<file path="src/rtl/bsg_activation_pack.sv">
// rtl/bsg_activation_pack.sv - round/saturate activation results and pack them into lane vectors
module bsg_activation_pack #(
    parameter int in_width_p  = 32,
    parameter int in_frac_p   = 16,
    parameter int out_width_p = 8,
    parameter int out_frac_p  = 7,
    parameter int els_p       = 4
) (
    input  logic                             clk_i,
    input  logic                             reset_i,
    input  logic                             v_i,
    input  logic [in_width_p-1:0]            data_i,
    input  logic                             last_i,
    output logic                             ready_o,
    output logic                             v_o,
    output logic [els_p*out_width_p-1:0]     data_o,
    output logic [$clog2(els_p+1)-1:0]       count_o,
    output logic                             sat_o,
    input  logic                             ready_i
);

    localparam int sh_lp    = in_frac_p - out_frac_p;
    localparam int cnt_w_lp = $clog2(els_p + 1);
    localparam int vec_w_lp = els_p * out_width_p;

    // Rounding bias and clamp limits, held at the widened input precision.
    localparam logic signed [in_width_p:0] round_c = (in_width_p+1)'(1) << (sh_lp - 1);
    localparam logic signed [in_width_p:0] max_c   = (in_width_p+1)'((1 << (out_width_p - 1)) - 1);
    localparam logic signed [in_width_p:0] min_c   = (in_width_p+1)'(-(1 << (out_width_p - 1)));

    typedef enum logic {e_FILL, e_FULL} state_e;

    state_e                     state_r;
    logic [vec_w_lp-1:0]        acc_r;
    logic                       acc_sat_r;
    logic [cnt_w_lp-1:0]        idx_r;

    logic                       accept;
    logic                       deq;
    logic                       close;
    logic signed [in_width_p:0] ext;
    logic signed [in_width_p:0] sum;
    logic signed [in_width_p:0] shifted;
    logic [out_width_p-1:0]     lane;
    logic                       lane_sat;
    logic [vec_w_lp-1:0]        acc_n;

    // A held vector blocks input only while the consumer is stalling it.
    assign v_o     = (state_r == e_FULL);
    assign ready_o = (state_r == e_FILL) | ready_i;
    assign accept  = v_i & ready_o;
    assign deq     = v_o & ready_i;
    assign close   = last_i | (idx_r == cnt_w_lp'(els_p - 1));

    // Round half toward +inf with an arithmetic shift, then clamp to the lane range.
    always_comb begin
        ext      = {data_i[in_width_p-1], data_i};
        sum      = ext + round_c;
        shifted  = sum >>> sh_lp;
        lane     = shifted[out_width_p-1:0];
        lane_sat = 1'b0;
        if (shifted > max_c) begin
            lane     = max_c[out_width_p-1:0];
            lane_sat = 1'b1;
        end else if (shifted < min_c) begin
            lane     = min_c[out_width_p-1:0];
            lane_sat = 1'b1;
        end
    end

    // Drop the converted lane into the slot selected by the fill index; unused lanes stay zero.
    always_comb begin
        acc_n = acc_r;
        for (int i = 0; i < els_p; i++) begin
            if (idx_r == cnt_w_lp'(i)) begin
                acc_n[i*out_width_p +: out_width_p] = lane;
            end
        end
    end

    // Fill/emit state machine; the fill buffer is independent of the held output so a
    // dequeue and an accept can happen in the same cycle.
    always_ff @(posedge clk_i) begin
        if (reset_i) begin
            state_r   <= e_FILL;
            acc_r     <= '0;
            acc_sat_r <= 1'b0;
            idx_r     <= '0;
            data_o    <= '0;
            count_o   <= '0;
            sat_o     <= 1'b0;
        end else begin
            if (accept && close) begin
                data_o    <= acc_n;
                count_o   <= idx_r + cnt_w_lp'(1);
                sat_o     <= acc_sat_r | lane_sat;
                acc_r     <= '0;
                acc_sat_r <= 1'b0;
                idx_r     <= '0;
                state_r   <= e_FULL;
            end else begin
                if (accept) begin
                    acc_r     <= acc_n;
                    acc_sat_r <= acc_sat_r | lane_sat;
                    idx_r     <= idx_r + cnt_w_lp'(1);
                end
                if (deq) begin
                    state_r <= e_FILL;
                end
            end
        end
    end

endmodule

</file>
<file path="config.mk">
export PLATFORM = ihp-sg13g2
export DESIGN_NAME = bsg_activation_pack
export DESIGN_NICKNAME = d
export VERILOG_FILES = /design/src/rtl/bsg_activation_pack.sv
export SDC_FILE = /design/constraint.sdc
export NUM_CORES = 1
export LEC_CHECK = 0
export BUFFER_PORTS_ARGS = -buffer_cell sg13g2_buf_2
export CAP_MARGIN = 0
export CORE_MARGIN = 25
export CORE_UTILIZATION = 49
export CTS_BUF_LIST = sg13g2_buf_4
export CTS_CLUSTER_SIZE = 7
export DETAILED_ROUTE_END_ITERATION = 8
export PLACE_DENSITY_LB_ADDON = 0.05
export SLEW_MARGIN = 0
export SYNTH_ARGS = -nofsm -noshare
export SYNTH_HDL_FRONTEND = slang
export SYNTH_SLANG_ARGS = --single-unit
</file>
<file path="constraint.sdc">
create_clock -name clk_i -period 2 [get_ports clk_i]
set_input_delay 0.2 -clock clk_i [delete_from_list [all_inputs] [get_ports clk_i]]
set_output_delay 0.2 -clock clk_i [all_outputs]
set_load 0.03 [all_outputs]
</file>
## Yosys cells after proc, flatten, opt, wreduce, memory -nomap -nowiden

Cells that the tools add are included.

- $add $sub $neg: 2
- Multiply operators: 0
- Divide/modulo/power cells: 0
- Order comparisons: 2
- Eq/ne operators: 3
- Shift operators: 0
- Muxes and demuxes: 10
- Bitwise operators: 6
- Reduce and logical (&&, ||, !) cells: 4

Operators by type and width:

| cell | count |
|---|---|
| $mux W8 | 6 |
| $add A32 B10 Y33 const B | 1 |
| $gt A24 B8 Y1 const B | 1 |
| $lt A24 B8 Y1 const B | 1 |
| $eq A3 B2 Y1 const B | 2 |
| $mux W1 | 4 |
| $add A3 B1 Y3 const B | 1 |
| $eq A3 B1 Y1 const B | 1 |
| $logic_not A3 Y1 | 1 |
| $or A1 B1 Y1 | 3 |
| $and A1 B1 Y1 | 2 |
| $reduce_bool A2 Y1 | 1 |
| $reduce_or A2 Y1 | 1 |
| $logic_and A1 B1 Y1 | 1 |
| $not A1 Y1 | 1 |

- Register bits after elaboration: 73
- Latch bits: 0
- Memory bits (writable): 0
- ROM bits: 0
- Word-level logic and storage cells: 34
- Memories kept: 0

## Logic depth before layout (Yosys ltp)

Gate-level depths: netlist of run 1.

- Depth in word-level cells: 5
- Gate-level depth with buffers: 9
- Depth with buffers taken out: 6

## Least setup slack after synthesis of run 1

Ideal clock, no wire load.

- Kind: flip-flop to flip-flop
- From: register state_r, in the netlist v_o
- To: register data_o[11]
- Arrival: 1.275 ns
- Data required time: 1.862 ns
- Slack: 0.587 ns
- Cell stages (with the launch flop): 9
- Buffers on the path: 3
- Period minus slack after synthesis: 1.413 ns
- Cell sequence: dfrbpq_1 > nand2b_1 > and2_1 > buf_1 > o21ai_1 > buf_1 > buf_1 > a21oi_1 > a221oi_1

- Longest elaborated chain between the ends: 4

RTL lines:

| element | RTL line | RTL |
|---|---|---|
| start, declared | 33 | `state_e state_r;` |
| start signal, assigned | 85 | `state_r <= e_FILL;` |
| start signal, assigned | 100 | `state_r <= e_FULL;` |
| start signal, assigned | 108 | `state_r <= e_FILL;` |
| $not A1 Y1 | 50 | `assign ready_o = (state_r == e_FILL) \| ready_i;` |
| $or A1 B1 Y1 | 50 |  |
| named net ready_o | 14 | `output logic ready_o,` |
| $and A1 B1 Y1 | 51 | `assign accept = v_i & ready_o;` |
| $logic_and A1 B1 Y1 | 93 | `if (accept && close) begin` |
| end signal, assigned | 94 | `data_o <= acc_n;` |
| end, declared | 16 | `output logic [els_p*out_width_p-1:0] data_o,` |

The timed path passes the listed nets, and every way through them passes these cells.
A chain may end at the register's enable or synchronous reset.

## Worst setup path after layout of run 1

- From: register idx_r[1]
- To: register data_o[30]

- Longest elaborated chain between the ends: 3
- Elaborated cells on any way between the ends: 4

RTL lines:

| element | RTL line | RTL |
|---|---|---|
| start, declared | 36 | `logic [cnt_w_lp-1:0] idx_r;` |
| start signal, assigned | 105 | `idx_r <= idx_r + cnt_w_lp'(1);` |
| $eq A3 B2 Y1 (*) | 53, 75 |  |
| $or A1 B1 Y1 | 53 | `assign close = last_i \| (idx_r == cnt_w_lp'(els_p - 1));` |
| $logic_and A1 B1 Y1 | 93 |  |

Every way passes the cells marked *; elsewhere a longest branch is shown, timed or not.

==> flow_summary_export.csv, run 1 <==
group,metric,value,unit
global_route,track_usage,6.71,%
logic_synthesis,avgSynthCellArea,16.3,um2
worst_setup_path,crit_fanout,8,
detailed_routing,dr.pass1.iters,4,
worst_setup_path,crit_top_cell,"buf_1",
sta,skew,0.00542,ns
floorplan,core_area,13100,um2
detailed_routing,metal4_length,163,um
worst_setup_path,critPathCaptureType,"flip-flop",
flow_run,cap_violations,0,
floorplan,initial_core_util,50.2,%
hold_path,min_path_type,"input port to flip-flop",
clock_tree,cts_tree,"done",
sta,slew_violations,0,
place,dp_hpwl,10400,um
sta,max_freq,623,MHz
logic_synthesis,syn_inst,403,
clock_tree,cts_buffers,17,
worst_setup_path,cp.required,2.15,ns
clock_tree,cts_hold_buf,0,
sta,fanout_violations,1,
floorplan,boundaryPins,75,
sta,tns,0,ns
global_route,grt_pass1_wl,21500,um
detailed_routing,wl,13200,um
clock_tree,clk_latency,0.29,ns
worst_setup_path,startpoint_type,"flip-flop",
floorplan,die_w,166,um
detailed_routing,vias,3091,
global_route,antenna_found_initial,0,
clock_tree,h-tree-depth,4,
worst_setup_path,crit_path_top_delay_cell,"dfrbpq_1",
final_layout,nets,600,
worst_setup_path,crit_chain,"nand2_1, or2_1, a21oi_2, buf_1, buf_1, o21ai_1, a21o_1, a21oi_1",
logic_synthesis,yosys_register_bits,73,
clock_tree,cts.repair.resized,0,
clock_tree,clk_path_buf_depth,2,
sta,hold_ws,0.106,ns
sta,finalHoldViolCount,0,
sta,slew_headroom,81.0,%
pwr,p_leak,343,nW
floorplan,die_area,27500,um2
global_route,grt_pass1_vias,3334,
clock_tree,cts-root-buf,"buf_4",
pwr,ir_worst_vdd,3.98,mV
outcome,status,"finished, violations left",
clock_tree,post-cts-setup-buffers,0,
clock_tree,clock-sinks,73,
logic_synthesis,ys_types,28,
detailed_routing,post_drt_via_cell_ratio,5.44,
sta,period_minus_slack,1.60,ns
detailed_routing,wl_per_cell,23.3,um
floorplan,taps,0,
detailed_routing,metal2Wirelength,7720,um
place,place.gp.congestion,0.496,
worst_setup_path,arrival,1.76,ns
detailed_routing,postRouteAntennaNets,0,
final_layout,area_delta_synth_final,21.5,%
sta,rsz0062_at_grt,"no",
global_route,grt_max_degree,17,
logic_synthesis,ys.warnings.count,1,
sta,worst_slack,0.396,ns
detailed_routing,drc,0,
place,place_ws,0.426,ns
sta,worstMarginPinSlew,0.475,ns
final_layout,drive_gt1_share,15.8,%
detailed_routing,dr_wl_metal3,5330,um
floorplan,die_y,166,um
final_layout,antenna_cells,0,
worst_setup_path,path_class,"flip-flop to flip-flop",
place,portBuffers,66,
worst_setup_path,slowest_delay,0.28,ns
global_route,grt_overflow,0,
logic_synthesis,ys_seq_area_share,54.5,%
sta,finalSetupViolations,0,
sta,finalCritPeriodShare,80.2,%
logic_synthesis,netlist_area,6560,um2
pwr,power.density,374,nW/um2
clock_tree,cts.clk_slew.worst_paths,0.05,ns
detailed_routing,drtIter0Drc,143,
outcome,failed_checks,"max-fanout violations",
floorplan,placementRows,30,
## synth_stat cells
| master | count | area (um2) |
|---|---|---|
| and4_1 | 5 | 72.6 |
| and3_1 | 1 | 12.7 |
| buf_2 | 5 | 45.4 |
| nand3_1 | 12 | 109 |
| or2_1 | 1 | 9.07 |
| o21ai_1 | 50 | 454 |
| inv_1 | 11 | 59.9 |
| nor2_1 | 42 | 305 |
| nor2_2 | 1 | 10.9 |
| nor3_1 | 8 | 72.6 |
| nor4_1 | 3 | 32.7 |
| a21oi_2 | 5 | 72.6 |
| or3_1 | 2 | 25.4 |
| buf_4 | 1 | 14.5 |
| nand4_1 | 5 | 54.4 |
| dfrbpq_1 | 73 | 3580 |
| xnor2_1 | 4 | 58.1 |
| buf_1 | 16 | 116 |
| nand2b_1 | 6 | 54.4 |
| nand2_1 | 55 | 399 |
| xor2_1 | 4 | 58.1 |
| nor2b_1 | 1 | 9.07 |
| and4_2 | 1 | 16.3 |
| and2_1 | 14 | 127 |
| tiehi | 1 | 7.26 |
| a221oi_1 | 5 | 72.6 |
| a21o_1 | 21 | 267 |
| a21oi_1 | 50 | 454 |
## cell families (layout without fill, tap and decap cells)
kind of cell / count (synthesis) / after routing / share of synthesized area (%)
AND/OR/NAND/NOR: 157 / 157 / 20.0
AO/OA/AOI/OAI: 131 / 131 / 20.1
flip-flops: 73 / 73 / 54.5
buffers and inverters: 33 / 126 / 3.59
XOR/XNOR: 8 / 8 / 1.77
other: 1 / 73 / 0.111
## final timing paths
path                end  startpoint  cells after the start  slack, ns
max reg2reg  data_o[30]    idx_r[1]                      8       0.40
min           data_o[3]     reset_i                      2       0.11
min reg2reg   acc_r[31]   acc_r[31]                      1       0.28
max          data_o[30]    idx_r[1]                      8       0.40
## through the flow
stage | util (%) | cell area [um2] | std cells | power (mW)
after global placement | 58.9 | 7690 | 544 | 2.34
after detailed placement | 58.9 | 7690 | 544 | 2.35
final | 61.1 | 7980 | 568 | 2.99
after global routing | 61.1 | 7980 | 568 | 3.10
after floorplan | - | 7090 | 475 | 2.25
after CTS | 61.1 | 7980 | 568 | 3.00
## where the power goes
| group | internal [mW] | switching, mW |
|---|---|---|
| clock network | 0.320 | 0.343 |
| logic | 0.0862 | 0.186 |
| registers | 2.04 | 0.0171 |
## worst max-delay path: cells and delay by family (launching register included)
kind	cells	cell delay [ns]
AOI/OAI and AO/OA	4	0.47
and+or+nand+nor	2	0.37
buffers and inverters	2	0.35
DFF	1	0.28
## registers in the layout, indices dropped and copies added, names as in the netlist
signal     flops
acc_r         32
acc_sat_r      1
count_o        3
data_o        32
idx_r          3
sat_o          1
v_o            1
## cells in the final DEF, fill, tap and decap left out
cell type  count
nand2b_1       6
nor2_1        42
and4_2         1
nor3_1         8
or2_1          1
and2_1        14
a21oi_1       50
buf_4         17
a221oi_1       5
and3_1         1
a21oi_2        5
nand4_1        5
nor2b_1        1
buf_2         66
dfrbpq_1      73
a21o_1        21
and4_1         5
tiehi         73
nand3_1       12
inv_1         18
xor2_1         4
o21ai_1       50
xnor2_1        4
nor4_1         3
nor2_2         1
buf_1         25
or3_1          2
nand2_1       55
## area by class of cell
class,instances,area [um2]
fill,748,5090
clock inverter,7,38.1
multi-input combinational,296,2750
inverter,11,59.9
timing repair buffer,91,780
sequential,73,3580
tie,73,530
clock buffer,17,247
## routing by layer
metal | share of wire (%) | track usage [%]
Metal3 | 40 | 9.81
Metal5 | 0 | 0
Metal4 | 1.2 | 0
Metal2 | 58 | 17.9
No activity file was read; power rests on OpenSTA's default activity.
==> run 2, diff against run 1 <==
==> constraint.sdc (replaced) <==
create_clock -name clk_i -period 1.4 [get_ports clk_i]
set_input_delay 0.14 -clock clk_i [delete_from_list [all_inputs] [get_ports clk_i]]
set_output_delay 0.14 -clock clk_i [all_outputs]
set_load 0.03 [all_outputs]
==> run 2 against run 1 <==
Compared with the run above:
- the run still ends with max-fanout violations unresolved
- first-iteration DRC count rose by 25%
- global-route usage fell by 0.063 points
- die area stayed put
- final cell count up 5.3%
- critical path type unchanged
- largest cell class unchanged
- largest power group unchanged
==> flow_summary_export.csv, run 2 (synthesized netlist as in run 1, its figures left out) <==
group,metric,value,unit
detailed_routing,dr_wl_metal3,5390,um
place,dp_hpwl,10400,um
clock_tree,cts.repair.resized,0,
pwr,internal_power,3.51,mW
sta,max_freq,831,MHz
clock_tree,clk_latency,0.29,ns
sta,period_minus_slack,1.20,ns
place,place.gp.congestion,0.480,
place,portBuffers,66,
sta,worstMarginPinSlew,0.257,ns
worst_setup_path,slowest_delay,0.25,ns
place,place_ws,-0.00257,ns
outcome,failed_checks,"max-fanout violations",
sta,hold_ws,0.101,ns
pwr,power_frac_comb,9.6,%
sta,finalCritPeriodShare,86.0,%
floorplan,core_area,13100,um2
pwr,switching_share,18.0,%
sta,skew,0.00780,ns
sta,tns,0,ns
global_route,grt_pass1_vias,3377,
worst_setup_path,crit_fanout,7,
clock_tree,clock-sinks,73,
final_layout,reg_top3,"acc_r: 32 flops, data_o: 32 flops",
sta,finalHoldViolCount,0,
sta,fanout_violations,1,
worst_setup_path,crit_path_top_delay_cell,"dfrbpq_1",
detailed_routing,highest_layer,"Metal4",
flow_run,cap_violations,0,
final_layout,area_delta_synth_final,25.6,%
detailed_routing,postRouteAntennaNets,0,
clock_tree,cts.clk_slew.worst_paths,0.04,ns
sta,slew_headroom,89.8,%
global_route,grt_pass1_wl,21200,um
final_layout,final_cell_mix,"buf_2, dfrbpq_1, tiehi, nand2_1",
worst_setup_path,crit_chain,"nand2_1, or2_1, a21oi_2, buf_2, buf_2, nand2_1, a21oi_1",
clock_tree,cts_tree,"done",
detailed_routing,wl_per_cell,21.7,um
outcome,status,"finished, violations left",
final_layout,layout_commonest_cell,"buf_2",
detailed_routing,drtIter0Drc,179,
sta,slew_violations,0,
detailed_routing,drc,0,
pwr,ir_worst_vdd,7.83,mV
floorplan,initial_core_util,50.2,%
pwr,power.density,519,nW/um2
floorplan,die_y,166,um
clock_tree,clk_path_buf_depth,2,
floorplan,placementRows,30,
hold_path,min_path_type,"input port to flip-flop",
worst_setup_path,critPathCaptureType,"flip-flop",
floorplan,boundaryPins,75,
final_layout,drive_gt1_share,16.9,%
worst_setup_path,startpoint_type,"flip-flop",
floorplan,die_w,166,um
clock_tree,post-cts-setup-buffers,0,
detailed_routing,metal4_length,316,um
detailed_routing,vias,3218,
sta,rsz0062_at_grt,"no",
detailed_routing,post_drt_via_cell_ratio,5.38,
clock_tree,cts-root-buf,"buf_4",
pwr,p_leak,334,nW
floorplan,taps,0,
final_layout,final_util,63.1,%
global_route,grt_max_degree,17,
sta,finalSetupViolations,0,
floorplan,die_area,27500,um2
clock_tree,cts_buffers,17,
worst_setup_path,path_class,"flip-flop to flip-flop",
clock_tree,cts_hold_buf,0,
detailed_routing,metal2Wirelength,7300,um
sta,worst_slack,0.196,ns
pwr,pwr-share-seq,68.5,%
global_route,grt_overflow,0,
worst_setup_path,cp.required,1.56,ns
pwr,finalPower,4.28,mW
pwr,pwr-share-clk,21.9,%
detailed_routing,wl,13000,um
final_layout,antenna_cells,0,
detailed_routing,dr.pass1.iters,4,
final_layout,nets,630,
global_route,track_usage,6.65,%
clock_tree,h-tree-depth,4,
global_route,antenna_found_initial,0,
worst_setup_path,arrival,1.36,ns
pwr,switchingPower,771,uW
==> run 2: cell count changes in the layout (fill, tap and decap cells not counted), sizes merged <==
cell / change
buf: +29
dlygate4sd3: +1
==> run 2: metal layers <==
metal / GRT usage, % / vias up
Metal5: 0 / -
Metal3: 10.1 / 59
Metal4: 0.335 / 0
Metal2: 16.9 / 1400
Metal1: - / 1759
==> run 2: power groups by stage <==
stage / combinational, mW / sequential [mW] / clock, mW
2_1_floorplan: 0.216 / 3.00 / 0
3_3_place_gp: 0.401 / 2.97 / 0
3_5_place_dp: 0.408 / 2.97 / 0
4_1_cts: 0.410 / 2.93 / 0.968
5_1_grt: 0.464 / 2.93 / 1.05
6_report: 0.412 / 2.93 / 0.939
==> run 2: cell type report <==
type	count	area (um2)
fillers	712	4820
tie cells	73	530
clock buffers	17	247
flip-flops and latches	73	3580
multi-input cells	296	2750
inverters	11	59.9
repair buffers	121	1050
clock inverters	7	38.1
==> run 2: critical path: cells and delay by family (launching register included) <==
kind | cells | cell delay (ns)
AO/OA/AOI/OAI | 2 | 0.20
buffers and inverters | 2 | 0.27
flip-flops | 1 | 0.25
AND/OR/NAND/NOR | 3 | 0.36
==> run 2: path summary, 6_finish.rpt <==
path                end      start  slack (ns)  cells past startpoint
max          data_o[31]   idx_r[0]        0.20                      7
min                 v_o    ready_i        0.10                      3
max reg2reg  data_o[31]   idx_r[0]        0.20                      7
min reg2reg   acc_r[24]  acc_r[24]        0.28                      1
==> run 2: stage by stage <==
step,cell area [um2],std cells
finish,8250,598
global route,8250,598
CTS,8230,597
detailed placement,7950,573
global placement,7950,573
floorplan,7090,475
